File: src/rtl/karatsuba_pkg.sv
// karatsuba_pkg: shared constants and the stage-1 entry type for the
// Karatsuba recombination pipeline (karatsuba_combine).
package karatsuba_pkg;
   localparam int KHALF_W = 8;    // half-operand width
   localparam int KPP_W   = 16;   // p_hi / p_lo width
   localparam int KMID_W  = 17;   // p_mid width
   localparam int KRES_W  = 32;   // full product width
   localparam int KACC_W  = 40;   // optional accumulator width

   // Largest p_mid a 16x16 multiply can produce: 2 * 0xFF * 0xFF.
   localparam logic [KMID_W-1:0] KMID_MAX = 17'h1FC02;

   // Stage-1 entry: low half already summed, upper terms waiting for the carry.
   typedef struct packed {
      logic [KPP_W:0]                lo_sum;  // p_lo + (p_mid[7:0] << 8), with carry
      logic [KPP_W-1:0]              hi;      // p_hi
      logic [KMID_W-KHALF_W-1:0]     mid_hi;  // p_mid[16:8]
      logic                          err;     // p_mid out of legal range
   } s1_entry_t;
endpackage

File: src/rtl/karatsuba_combine.sv
// karatsuba_combine: two-stage split-carry recombination of Karatsuba
// partial products into P_hi*2^16 + P_mid*2^8 + P_lo.
//
// Ports:
//   clk, rst            clock, synchronous active-high reset
//   in_valid/in_ready   upstream handshake; p_hi, p_lo (16b), p_mid (17b)
//   out_valid/out_ready downstream handshake; result (32b), out_err
//   acc_clr, acc (40b)  running sum of delivered results, only when the
//                       KCOMB_ACC_EN macro is defined
//
// Stall is global: every stage advances together when the output slot is
// empty or being drained, so in_ready never depends on in_valid.
module karatsuba_combine
   import karatsuba_pkg::*;
(
   input  logic              clk,
   input  logic              rst,
   input  logic              in_valid,
   output logic              in_ready,
   input  logic [KPP_W-1:0]  p_hi,
   input  logic [KPP_W-1:0]  p_lo,
   input  logic [KMID_W-1:0] p_mid,
   output logic              out_valid,
   input  logic              out_ready,
   output logic [KRES_W-1:0] result,
   output logic              out_err
`ifdef KCOMB_ACC_EN
  ,input  logic              acc_clr,
   output logic [KACC_W-1:0] acc
`endif
);
   localparam int LAT = 2;

   logic [LAT:1]      vld_pipe_q, vld_pipe_d;
   s1_entry_t         s1_q, s1_d;
   logic [KRES_W-1:0] res_q, res_d;
   logic              err_q, err_d;
   logic              adv;
   logic [KPP_W-1:0]  hi_sum;

   assign adv       = !vld_pipe_q[LAT] | out_ready;
   assign in_ready  = adv;
   assign out_valid = vld_pipe_q[LAT];
   assign result    = res_q;
   assign out_err   = err_q;

   // Upper half picks up the low-half carry; mod 2^16 by construction.
   assign hi_sum = s1_q.hi + KPP_W'(s1_q.mid_hi) + KPP_W'(s1_q.lo_sum[KPP_W]);

   always_comb begin
      vld_pipe_d = vld_pipe_q;
      s1_d       = s1_q;
      res_d      = res_q;
      err_d      = err_q;
      if (adv) begin
         vld_pipe_d = {vld_pipe_q[LAT-1:1], in_valid};
         // Data only loads behind a valid, so bubbles leave held values alone.
         if (vld_pipe_q[1]) begin
            res_d = {hi_sum, s1_q.lo_sum[KPP_W-1:0]};
            err_d = s1_q.err;
         end
         if (in_valid) begin
            s1_d.lo_sum = {1'b0, p_lo} + {1'b0, p_mid[KHALF_W-1:0], {KHALF_W{1'b0}}};
            s1_d.hi     = p_hi;
            s1_d.mid_hi = p_mid[KMID_W-1:KHALF_W];
            s1_d.err    = (p_mid > KMID_MAX);
         end
      end
   end

   always_ff @(posedge clk) begin
      if (rst) begin
         vld_pipe_q <= '0;
         s1_q       <= '0;
         res_q      <= '0;
         err_q      <= 1'b0;
      end else begin
         vld_pipe_q <= vld_pipe_d;
         s1_q       <= s1_d;
         res_q      <= res_d;
         err_q      <= err_d;
      end
   end

`ifdef KCOMB_ACC_EN
   logic [KACC_W-1:0] acc_q, acc_d;

   // Clear and accumulate in the same handshake restarts the sum at result.
   always_comb begin
      acc_d = acc_q;
      if (out_valid && out_ready)
         acc_d = (acc_clr ? '0 : acc_q) + KACC_W'(res_q);
      else if (acc_clr)
         acc_d = '0;
   end

   always_ff @(posedge clk) begin
      if (rst) acc_q <= '0;
      else     acc_q <= acc_d;
   end

   assign acc = acc_q;
`endif
endmodule
File: config.mk
export PLATFORM = asap7
export DESIGN_NAME = karatsuba_combine
export DESIGN_NICKNAME = d
export VERILOG_FILES = /design/src/rtl/karatsuba_pkg.sv /design/src/rtl/karatsuba_combine.sv
export SDC_FILE = /design/constraint.sdc
export NUM_CORES = 1
export LEC_CHECK = 0
export ABC_AREA = 1
export BUFFER_PORTS_ARGS = -buffer_cell BUFx2_ASAP7_75t_R
export CAP_MARGIN = 20
export CORE_MARGIN = 2.5
export CORE_UTILIZATION = 52
export CORNER = WC
export DETAILED_ROUTE_END_ITERATION = 8
export PLACE_DENSITY = 0.79
export SYNTH_ARGS = -nofsm -noshare
export SYNTH_HDL_FRONTEND = slang
export SYNTH_SLANG_ARGS = --single-unit
export TNS_END_PERCENT = 5
File: constraint.sdc
# times in ps, capacitances in fF
create_clock -name clk -period 395 [get_ports clk]
set_input_delay 19.75 -clock clk [delete_from_list [all_inputs] [get_ports clk]]
set_output_delay 19.75 -clock clk [all_outputs]
set_load 3 [all_outputs]
Word-level counts from Yosys, hierarchy flattened
Cells that the tools add are included.
- output and inout port bits: 35
- register bits after elaboration: 78
- bits of input ports: 53
- logic and storage cells: 15
- bitwise operators: 1
- reductions and logical operators: 3
- $add $sub $neg: 3
- $lt $le $gt $ge: 1
- operator list (cell ; count):
    $add 16x16->17 ; 1
    $gt 17x17->1 const B ; 1
    $add 16x1->16 ; 1
    $add 16x9->16 ; 1
    $reduce_and 2->1 ; 2
    $logic_not 1->1 ; 1
    $or 1x1->1 ; 1

Longest topological paths before layout
Gate-level depths: netlist of the first run.
- word-level depth: 3
- mapped depth: 10
- mapped depth without buffers: 10

Worst setup path before layout of the first run
No wires, ideal clock.
- path type: register to register
- from: reg s1_q[10] (netlist bit)
- to: reg res_q[25] (netlist: result[25])
- required time: 365.0 ps
- stages on the path, launching flop included: 10
- path buffers: 0
- setup time: 30.0 ps
- period minus slack after synthesis: 409.9 ps
- data arrival time: 379.9 ps
- slack: -14.9 ps
- path through: DFFHQNx1 INVx1 FAx1 NOR2x1 NOR2x1 AOI21x1 AOI21x1 OAI21x1 XOR2x1 AOI21x1
- word-level cells in the longest chain between the ends: 2
- ends and longest elaborated chain (what ; line ; source):
    start: declaration ; karatsuba_combine.sv:35 ; s1_entry_t s1_q, s1_d;
    start signal: assignment ; karatsuba_combine.sv:74 ; s1_q <= '0;
    start signal: assignment ; karatsuba_combine.sv:79 ; s1_q <= s1_d;
    $add 16x9->16 ; karatsuba_combine.sv:48 ; assign hi_sum = s1_q.hi + KPP_W'(s1_q.mid_hi) + KPP_W'(s1_q.lo_sum[KPP_W]);
    $add 16x1->16 ; karatsuba_combine.sv:48 ;
    end signal: assignment ; karatsuba_combine.sv:80 ; res_q <= res_d;
    end: declaration ; karatsuba_combine.sv:36 ; logic [KRES_W-1:0] res_q, res_d;
Every way passes these cells.
A chain may end at the register's enable or synchronous reset.

Final worst setup path of the first run
- from: reg s1_q[1] (netlist bit)
- to: reg res_q[25] (netlist: result[25])
The elaborated chain is that of the path after synthesis.

==> flow_summary.json, run 1 <==
{
  "outcome": "complete, but fails checks",
  "first_iter_violations": 70,
  "dp.cells": 659,
  "cts_tree": "built",
  "ff_latch_area_um2": 22.7,
  "min_period_over_period_pct": 107,
  "wl_per_cell_um": 1.78,
  "finalMaxSlewViolations": 0,
  "reg2reg_slack_ps": -28,
  "netlist_area_um2": 65.2,
  "multiInputGateArea_um2": 34.5,
  "ant_nets": 0,
  "tns_ps": -147,
  "cts-buffers-inserted": 9,
  "grt_use_total_pct": 6.19,
  "first_pass_iters": 3,
  "power_density_nw_per_um2": 6190,
  "h-tree-depth": 3,
  "insertion_delay_ps": 96,
  "tightestPinTransition_ps": 138,
  "wl_m3_um": 590,
  "via_per_inst": 6.23,
  "cp.arrival_ps": 498,
  "drt-m2-wl_um": 539,
  "yosysSeqAreaShare_pct": 34.9,
  "setup_viol": 11,
  "critical_path_required_ps": 470,
  "drt_wl_total_mm": 1.34,
  "stdcell_count": 749,
  "gp_congestion": 0.569,
  "hold_viol": 0,
  "syn_nets": 570,
  "vias": 4665,
  "clk_pin_slew_ps": 44,
  "die-area_um2": 262,
  "slew_headroom_pct": 56.9,
  "route.detailed.drc": 0,
  "rsz0062_at_grt": "true",
  "drive_gt1_share_pct": 49.0,
  "power_frac_comb_pct": 25.3,
  "ios": 88,
  "p_leak_nw": 939,
  "grt_pass1_vias": 4423,
  "synth_cells": 513,
  "area_delta_synth_final_pct": 22.8,
  "reg2regPathDepth": 9,
  "synth_seq_cells": 78,
  "die_h_um": 16.2,
  "dp_hpwl_mm": 1.03,
  "synth_flop_cell": "DFFHQNx1",
  "io_buffers": 87,
  "grt_pass1_wl_mm": 2.14,
  "cts-root-buf": "BUFx4",
  "hold_depth": 5,
  "syn_area_per_cell_um2": 0.127,
  "globalRoute.totalOverflow": 0,
  "layout_setup_ws_ps": -27.6,
  "fmax_mhz": 2370,
  "grt_start_max_net_pins": 62,
  "endpoint_kind": "flip-flop",
  "fillers": 598,
  "pwr-share-seq_pct": 42.8,
  "nets": 721,
  "critPathLaunchType": "flip-flop",
  "p_int_mw": 0.344,
  "switchingPower_mw": 0.150,
  "cts_sinks": 78,
  "cts.path.max_buffers": 2,
  "finClkSkew_ps": 6.79,
  "hold_path.class": "in -> reg",
  "violations": "setup timing",
  "dr_wl_m4_um": 154,
  "utilization_pct": 66.6,
  "n_antenna_cell": 0,
  "ys_warn_count": 1,
  "yosysUniqueCellTypes": 34,
  "p_clk_share_pct": 31.8,
  "timing.hold.ws_ps": 3.72,
  "die_x_um": 16.2,
  "worstPathMaxFanout": 4,
  "fp-row-count": 40,
  "async_reset_ff_share_pct": 0,
  "fin_crit_ps": 423,
  "initial_core_util_pct": 54.3,
  "critPathKind": "reg -> reg",
  "swShare_pct": 30.3,
  "max-vdd-ir-drop_v": 0.00543,
  "cap_violations": 0,
  "core_area_um2": 120
}
==> layer usage <==
layer  GRT usage [%]  part of all wire (%)
M7                 0                     0
M6                 0                     0
M5              2.14                   3.8
M4              3.21                    12
M3              11.3                    44
M2              13.8                    40
==> cell type report <==
class / instances / area share [%]
multi-input cells: 311 / 43.1
flip-flops and latches: 78 / 28.4
repair buffers: 181 / 16.8
inverters: 83 / 5.01
well taps: 80 / 2.91
clock buffers: 11 / 2.24
clock inverters: 5 / 1.57
==> worst max-delay path, stage by stage (launching register included) <==
cell and delay (ps):
DFFHQNx1 88, INVx2 20, FAx1 59, NOR2x1 35
NOR2x1 21, AOI21x1 27, AOI21x1 48, OAI21x1 38
XOR2x1 45, AOI21x1 19
==> synth_stat cells, types with 2 or more instances <==
library cell / instances / share of area, %
OR4x1: 2 / 0.31
AND2x4: 2 / 0.45
AND4x1: 2 / 0.31
MAJx2: 2 / 0.40
OA211x2: 16 / 2.9
OA21x2: 59 / 9.2
BUFx3: 22 / 3.0
DFFHQNx1: 78 / 35
AOI21x1: 51 / 9.1
AND2x2: 11 / 1.5
OR2x2: 3 / 0.40
NOR3x1: 2 / 0.49
BUFx6f: 6 / 1.3
NOR2x1: 29 / 3.9
XOR2x2: 15 / 3.7
XOR2x1: 2 / 0.54
AND3x1: 4 / 0.54
NAND3x1: 6 / 1.5
FAx1: 4 / 1.3
OAI21x1: 22 / 3.9
BUFx12f: 3 / 1.2
BUFx2: 9 / 1.0
NAND2x2: 3 / 0.67
INVx1: 81 / 5.4
NOR2x2: 2 / 0.45
AO21x1: 32 / 4.3
XNOR2x2: 8 / 2.0
NAND2x1: 31 / 4.2
==> per-stage QoR <==
step	cell area [um^2]	worst slack [ps]	power, mW
2_1_floorplan	65.2	-14.8	0.318
3_3_place_gp	71.2	-20.7	0.334
3_5_place_dp	71.2	-31.5	0.335
4_1_cts	79.8	-29.0	0.497
5_1_grt	80.1	-48.5	0.511
6_report	80.1	-27.6	0.496
==> sequential cells by signal, indices dropped and copies added (netlist names) <==
register	flops
vld_pipe_q	2
result	32
out_err	1
s1_q	43
==> cell families (layout without fill, tap and decap cells) <==
kind of cell / Yosys count / in the layout / share of synthesized area [%]
flip-flops: 78 / 78 / 34.9
AO/OA/AOI/OAI: 181 / 181 / 29.8
adder cells (fa/ha/maj): 6 / 6 / 1.65
XOR/XNOR: 26 / 26 / 6.46
AND/OR/NAND/NOR: 98 / 98 / 14.8
buffers and inverters: 124 / 280 / 12.4
==> power by group through the flow <==
| stage | clock network, mW | registers [mW] | logic (mW) |
|---|---|---|---|
| 6_report | 0.158 | 0.212 | 0.126 |
| 5_1_grt | 0.165 | 0.213 | 0.132 |
| 4_1_cts | 0.159 | 0.212 | 0.126 |
| 3_5_place_dp | 0 | 0.220 | 0.116 |
| 3_3_place_gp | 0 | 0.220 | 0.115 |
| 2_1_floorplan | 0 | 0.218 | 0.0998 |
==> cells in the final DEF, fill, tap and decap left out, types with 5 or more instances in the layout <==
master,n
BUFx2,175
DFFHQNx1,78
INVx1,76
OA21x2,59
AOI21x1,51
AO21x1,32
NAND2x1,31
NOR2x1,29
OAI21x1,22
OA211x2,16
XOR2x2,15
AND2x2,11
BUFx4,9
XNOR2x2,8
INVx2,5
NAND3x1,5
==> final timing paths <==
kind	from	endpoint
worst max-delay path	s1_q[1]	result[25]
worst min-delay path	p_mid[14]	s1_q[7]
worst max register to register	s1_q[1]	result[25]
worst min register to register	s1_q[37]	s1_q[37]
==> timing repair <==
item | CTS | global route
gates resized for setup | 3 | 4
setup endpoints to repair | 14 | 16
hold buffers | 73 | 0
setup buffers | 1 | 0
hold endpoints to repair | 35 | 0
pin swaps | 7 | 2
No activity file was read; power rests on OpenSTA's default activity.
==> inputs of run 2 (changes only) <==
--- a/config.mk
+++ b/config.mk
@@ -5,14 +5,13 @@
 export SDC_FILE = /design/constraint.sdc
 export NUM_CORES = 1
 export LEC_CHECK = 0
-export ABC_AREA = 1
 export BUFFER_PORTS_ARGS = -buffer_cell BUFx2_ASAP7_75t_R
 export CAP_MARGIN = 20
 export CORE_MARGIN = 2.5
-export CORE_UTILIZATION = 52
+export CORE_UTILIZATION = 51
 export CORNER = WC
 export DETAILED_ROUTE_END_ITERATION = 8
-export PLACE_DENSITY = 0.79
+export PLACE_DENSITY = 0.78
 export SYNTH_ARGS = -nofsm -noshare
 export SYNTH_HDL_FRONTEND = slang
 export SYNTH_SLANG_ARGS = --single-unit
==> run 2 against run 1 <==
  * The run still ends with setup timing unresolved
  * Register-to-register slack worse by 53 ps
  * Die area down 0.84%
  * Flip-flop and latch count did not move
  * Via count decreased by 4.2%
  * Clock skew is 0.054 ps higher
  * Sequential share of layout area up 1.9 points
  * Fmax fell by 11%
  * Utilization decreased by 3.8 points
  * Worst hold slack improved by 3.0 ps
  * Area after synthesis down 3.1%
  * Largest power group unchanged
==> flow_summary.json, run 2 <==
{
  "syn_nets": 566,
  "drive_gt1_share_pct": 57.1,
  "multiInputGateArea_um2": 30.6,
  "fin_total_pwr_mw": 0.477,
  "place_ws_ps": -82.5,
  "yosys.area.top_type": "DFFHQNx1",
  "slew_headroom_pct": 62.9,
  "grt_start_max_net_pins": 41,
  "ant_nets": 0,
  "cts_setup_buffers": 0,
  "mostFrequentLayoutCells": "186 x BUFx2, 78 x DFFHQNx1, 68 x OA211x2",
  "h-tree-depth": 3,
  "worst-path-buf-inv": 2,
  "grt_pass1_wl_mm": 2.01,
  "critPathKind": "reg -> reg",
  "cp.arrival_ps": 547,
  "netlist_area_um2": 63.2,
  "layout_setup_ws_ps": -81.1,
  "endpoint_kind": "flip-flop",
  "max-vdd-ir-drop_v": 0.00354,
  "final_design_area_no_fill_um2": 75.2,
  "critPathLaunchType": "flip-flop",
  "synth_common_cells": "89 x BUFx2, 78 x DFFHQNx1, 68 x OA211x2",
  "clk_pin_slew_ps": 36,
  "ys_warn_count": 1,
  "die-area_um2": 260,
  "hold_viol": 0,
  "cts-buffers-inserted": 9,
  "fin_crit_ps": 476,
  "globalRoute.totalOverflow": 0,
  "largest_reg_flops": 43,
  "min_period_over_period_pct": 121,
  "place_area_um2": 68.9,
  "yosysUniqueCellTypes": 35,
  "slowest_delay_ps": 86,
  "cts.path.max_buffers": 2,
  "setup_viol": 12,
  "outcome": "complete, but fails checks",
  "die_h_um": 16.1,
  "area_delta_synth_final_pct": 19.0,
  "finalMaxSlewViolations": 0,
  "fp-row-count": 40,
  "yosys.cell_count.top_type": "BUFx2",
  "worstPathMaxFanout": 2,
  "syn_area_per_cell_um2": 0.124,
  "via_per_inst": 6.35,
  "synth_seq_cells": 78,
  "cp_slowest_cell": "DFFHQNx1",
  "initial_core_util_pct": 52.8,
  "fillers": 614,
  "synth.area.top_cells": "DFFHQNx1 36%, OA211x2 13%, BUFx2 10%",
  "nets": 676,
  "finClkSkew_ps": 6.85,
  "critical_path_required_ps": 466,
  "async_reset_ff_share_pct": 0,
  "dp.cells": 634,
  "cp_top_family": "compound AO/OA/AOI/OAI gates",
  "ff_latch_area_um2": 22.7,
  "dp_hpwl_um": 968,
  "stdcell_count": 704,
  "ios": 88,
  "path_cells": "INVx2 -> FAx1 -> INVx1 -> FAx1 -> OAI21x1 -> AO221x1 -> AO221x1 -> NAND2x1 -> XNOR2x2 -> AOI21x1",
  "core_area_um2": 120,
  "fmax_mhz": 2100,
  "synth_flop_cell": "DFFHQNx1",
  "final_common_cell": "BUFx2",
  "die_x_um": 16.1,
  "power_density_nw_per_um2": 6350,
  "tightestPinTransition_ps": 119,
  "cts_sinks": 78,
  "cts-root-buf": "BUFx4",
  "first_iter_violations": 111,
  "first_pass_iters": 4,
  "drt_wl_total_mm": 1.28,
  "synth_top_area_share_pct": 36.0,
  "cts_tree": "built",
  "vias": 4468,
  "gp_congestion": 0.538,
  "synth_cells": 509,
  "route.detailed.drc": 0,
  "hold_path.class": "in -> reg",
  "largest-register": "s1_q",
  "rsz0062_at_grt": "true",
  "cap_violations": 0,
  "yosysSeqAreaShare_pct": 36.0,
  "violations": "setup timing",
  "n_antenna_cell": 0,
  "io_buffers": 87,
  "grt_pass1_vias": 4247,
  "grt_use_total_pct": 5.82,
  "timing.hold.ws_ps": 6.70,
  "wl_per_cell_um": 1.82,
  "p_leak_nw": 893,
  "insertion_delay_ps": 94
}
[run 2: changes by cell type in the layout (fill, tap and decap cells not counted), moves of 11 or more]
cell     before  now
OA211x2      16   68
AO21x1       32    7
NAND2x1      31   59
INVx1        76   54
AOI21x1      51    8
OAI21x1      22    5
OR2x2         3   16
OR3x1         0   16
OA21x2       59    9
NOR2x1       29    9
BUFx2       175  186
[run 2: kinds of logic after synthesis]
group                      after synthesis  synth area share [%]
AOI/OAI and AO/OA                      108                  20.3
xor gates and xnor gates                25                  6.37
adders and majority gates               13                  3.16
buffers and inverters                  155                  15.5
DFF                                     78                  36.0
and+or+nand+nor                        130                  18.6
[run 2: metrics by stage]
stage | setup TNS [ps] | utilization (%)
after floorplan | -971 | -
after global placement | -760 | 57.6
after detailed placement | -835 | 57.6
after CTS | -720 | 62.4
after global routing | -954 | 62.9
final | -742 | 62.9
[run 2: what timing repair did]
| action | in CTS | in global routing |
|---|---|---|
| hold buffers | 46 | 8 |
| endpoints found under the setup margin | 13 | 13 |
| gates resized for setup | 4 | 0 |
| pin swaps | 7 | 3 |
| hold endpoints to repair | 26 | 8 |
[run 2: worst reg2reg max path, stage by stage, from the launching register on]
cell and delay (ps):
DFFHQNx1 86, INVx2 20, FAx1 42, INVx1 30, FAx1 51, OAI21x1 32, AO221x1 53, AO221x1 50
NAND2x1 20, XNOR2x2 55, AOI21x1 17
[run 2: power breakdown]
| part | internal (mW) | switching, mW |
|---|---|---|
| clock network | 0.0824 | 0.0649 |
| registers | 0.201 | 0.00873 |
| logic | 0.0650 | 0.0542 |
[run 2: final timing paths]
check	depth (start not counted)	slack (ps)	from	endpoint
worst max-delay path	10	-81	s1_q[1]	result[24]
worst min-delay path	3	7	p_hi[4]	s1_q[14]
worst max register to register	10	-81	s1_q[1]	result[24]
worst min register to register	2	100	s1_q[39]	s1_q[39]
[run 2: routing by layer]
metal | track usage, % | part of all wire (%) | vias to the layer above | wire length, um
M2 | 11.5 | 36 | 2348 | 461
M7 | 0 | 0 | - | 0
M5 | 2.86 | 6.5 | 0 | 83
M6 | 0 | 0 | 0 | 0
M4 | 2.56 | 9.4 | 58 | 120
M3 | 11.5 | 48 | 219 | 613
M1 | - | - | 1843 | -
[run 2: cell type report]
cell class | instances | area share [%]
clock buffer | 14 | 2.77
clock inverter | 2 | 0.233
inverter | 59 | 3.53
multi-input combinational | 276 | 40.7
sequential | 78 | 30.3
tap | 80 | 3.10
timing repair buffer | 195 | 19.4
==> inputs of run 3 (changes only) <==
--- a/config.mk
+++ b/config.mk
@@ -12,6 +12,7 @@
 export CORNER = WC
 export DETAILED_ROUTE_END_ITERATION = 8
 export PLACE_DENSITY = 0.78
+export SKIP_LAST_GASP = 1
 export SYNTH_ARGS = -nofsm -noshare
 export SYNTH_HDL_FRONTEND = slang
 export SYNTH_SLANG_ARGS = --single-unit
==> run 3 against run 2 <==
  * The run still ends with setup timing unresolved
  * Fmax fell by 1.3%
  * Via count rose by 0.38%
  * Sequential share of layout area barely moved
  * Register-to-register slack got worse by 7 ps
  * Count of clock-buffer cells in the layout did not move
  * First-iteration DRC count fell by 11%
  * Clock skew fell by 0.83 ps
  * Routed wire length barely moved
  * Utilization barely moved
  * Cell count did not move
  * Critical path type unchanged
==> flow_summary.json, run 3 (synthesis results as in run 2) <==
{
  "critPathLaunchType": "flip-flop",
  "fin_total_pwr_mw": 0.477,
  "mostFrequentLayoutCells": "188 x BUFx2, 78 x DFFHQNx1, 68 x OA211x2",
  "area_delta_synth_final_pct": 18.9,
  "worstPathMaxFanout": 2,
  "fin_crit_ps": 483,
  "reg2reg_slack_ps": -88,
  "min_to": "s1_q[2]",
  "globalRoute.totalOverflow": 0,
  "reg2regPathDepth": 10,
  "largest_reg_flops": 43,
  "cts_tree": "built",
  "grt_use_total_pct": 5.83,
  "place_ws_ps": -82.5,
  "ant_nets": 0,
  "cts_sinks": 78,
  "first_iter_violations": 99,
  "layout_setup_ws_ps": -87.6,
  "cts.path.max_buffers": 2,
  "largest-register": "s1_q",
  "slew_headroom_pct": 62.9,
  "finalMaxSlewViolations": 0,
  "grt_pass1_vias": 4248,
  "max-vdd-ir-drop_v": 0.00355,
  "final_common_cell": "BUFx2",
  "r2r_start": "s1_q[10]",
  "route.detailed.drc": 0,
  "die-area_um2": 260,
  "finClkSkew_ps": 6.02,
  "p_leak_nw": 890,
  "hold_depth": 3,
  "cts-root-buf": "BUFx4",
  "core_area_um2": 120,
  "fp-row-count": 40,
  "tightestPinTransition_ps": 119,
  "gp_congestion": 0.538,
  "critPathKind": "reg -> reg",
  "rsz0062_at_grt": "true",
  "min_period_over_period_pct": 122,
  "cp_slowest_cell": "DFFHQNx1",
  "violations": "setup timing",
  "hold_viol": 0,
  "hold_start": "p_mid[9]",
  "wl_per_cell_um": 1.81,
  "grt_start_max_net_pins": 41,
  "dr_wl_m4_um": 126,
  "outcome": "complete, but fails checks",
  "wl_m3_um": 613,
  "n_antenna_cell": 0,
  "setup_viol": 13,
  "critical_path_required_ps": 466,
  "io_buffers": 87,
  "drt_wl_total_mm": 1.28,
  "h-tree-depth": 3,
  "drt-m2-wl_um": 455,
  "utilization_pct": 62.8,
  "path_cells": "INVx2 -> FAx1 -> INVx1 -> FAx1 -> OAI21x1 -> AO221x1 -> AO221x1 -> NAND2x1 -> XNOR2x2 -> AOI21x1",
  "first_pass_iters": 4,
  "dp_hpwl_um": 968,
  "nets": 676,
  "cap_violations": 0,
  "fmax_mhz": 2070,
  "via_per_inst": 6.37,
  "ios": 88,
  "power_density_nw_per_um2": 6350,
  "clk_pin_slew_ps": 36,
  "initial_core_util_pct": 52.8,
  "hold_path.class": "in -> reg",
  "drive_gt1_share_pct": 56.7,
  "cp.arrival_ps": 554,
  "die_x_um": 16.1,
  "vias": 4485,
  "die_h_um": 16.1,
  "endpoint_kind": "flip-flop",
  "cts-buffers-inserted": 9,
  "insertion_delay_ps": 93,
  "slowest_delay_ps": 84,
  "reg2reg_to": "result[24]",
  "grt_pass1_wl_mm": 2.01
}
run 3: cell count changes in the layout (fill, tap and decap cells not counted):
cell   change
BUFx2      +2
BUFx3      -2
INVx1      +2
INVx2      -2
run 3: layout make-up:
| cell class | count | area, um^2 |
|---|---|---|
| clock inverters | 2 | 0.175 |
| well taps | 80 | 2.33 |
| fillers | 616 | 44.5 |
| flip-flops and latches | 78 | 22.7 |
| inverters | 59 | 2.62 |
| multi-input cells | 276 | 30.6 |
| clock buffers | 14 | 2.08 |
| repair buffers | 195 | 14.5 |
run 3: routing by layer:
layer,share of wire [%],up-vias,global-route usage [%]
M1,-,1843,-
M2,36,2356,11.6
M3,48,228,11.5
M4,9.9,58,2.56
M5,6.4,0,2.86
M6,0,0,0
M7,0,-,0
run 3: worst max path at each step:
stage	startpoint	cells after the start	slack (ps)	to
floorplan	s1_q[10]	11	-89	result[22]
global placement	s1_q[10]	10	-77	result[24]
detailed placement	s1_q[10]	10	-82	result[24]
CTS	s1_q[10]	10	-85	result[24]
global route	s1_q[1]	10	-114	result[24]
finish	s1_q[10]	10	-88	result[24]
run 3: power breakdown:
group | switching [mW] | internal (mW) | total [mW] | leakage (nW)
sequential | 0.00860 | 0.201 | 0.210 | 217
clock | 0.0649 | 0.0824 | 0.147 | 42.2
combinational | 0.0542 | 0.0649 | 0.120 | 631
total | 0.128 | 0.348 | 0.477 | 890
run 3: repair_timing:
item                                   in CTS  in global routing
gates resized for setup                     0                  0
hold buffers                               46                  8
setup endpoints to repair                  13                 13
endpoints found under the hold margin      26                  8
cloned                                      0                  0
setup buffers                               0                  0
run 3: stage by stage:
stage | std cells | setup TNS (ps) | instance area [um^2] | hold slack [ps]
finish | 704 | -883 | 75.1 | 6.78
global placement | 634 | -760 | 68.9 | 75.7
floorplan | 509 | -971 | 63.2 | 54.3
global route | 704 | -1113 | 75.1 | 1.92
CTS | 696 | -869 | 74.5 | 0.0819
detailed placement | 634 | -835 | 68.9 | 76.0
run 3: worst max-delay path: cells and delay by family, from the launching register on:
kind,cells,cell delay [ps]
AO/OA/AOI/OAI,4,149
XOR/XNOR,1,55
adder cells (fa/ha/maj),2,101
buffers and inverters,2,51
flip-flops,1,84
AND/OR/NAND/NOR,1,20
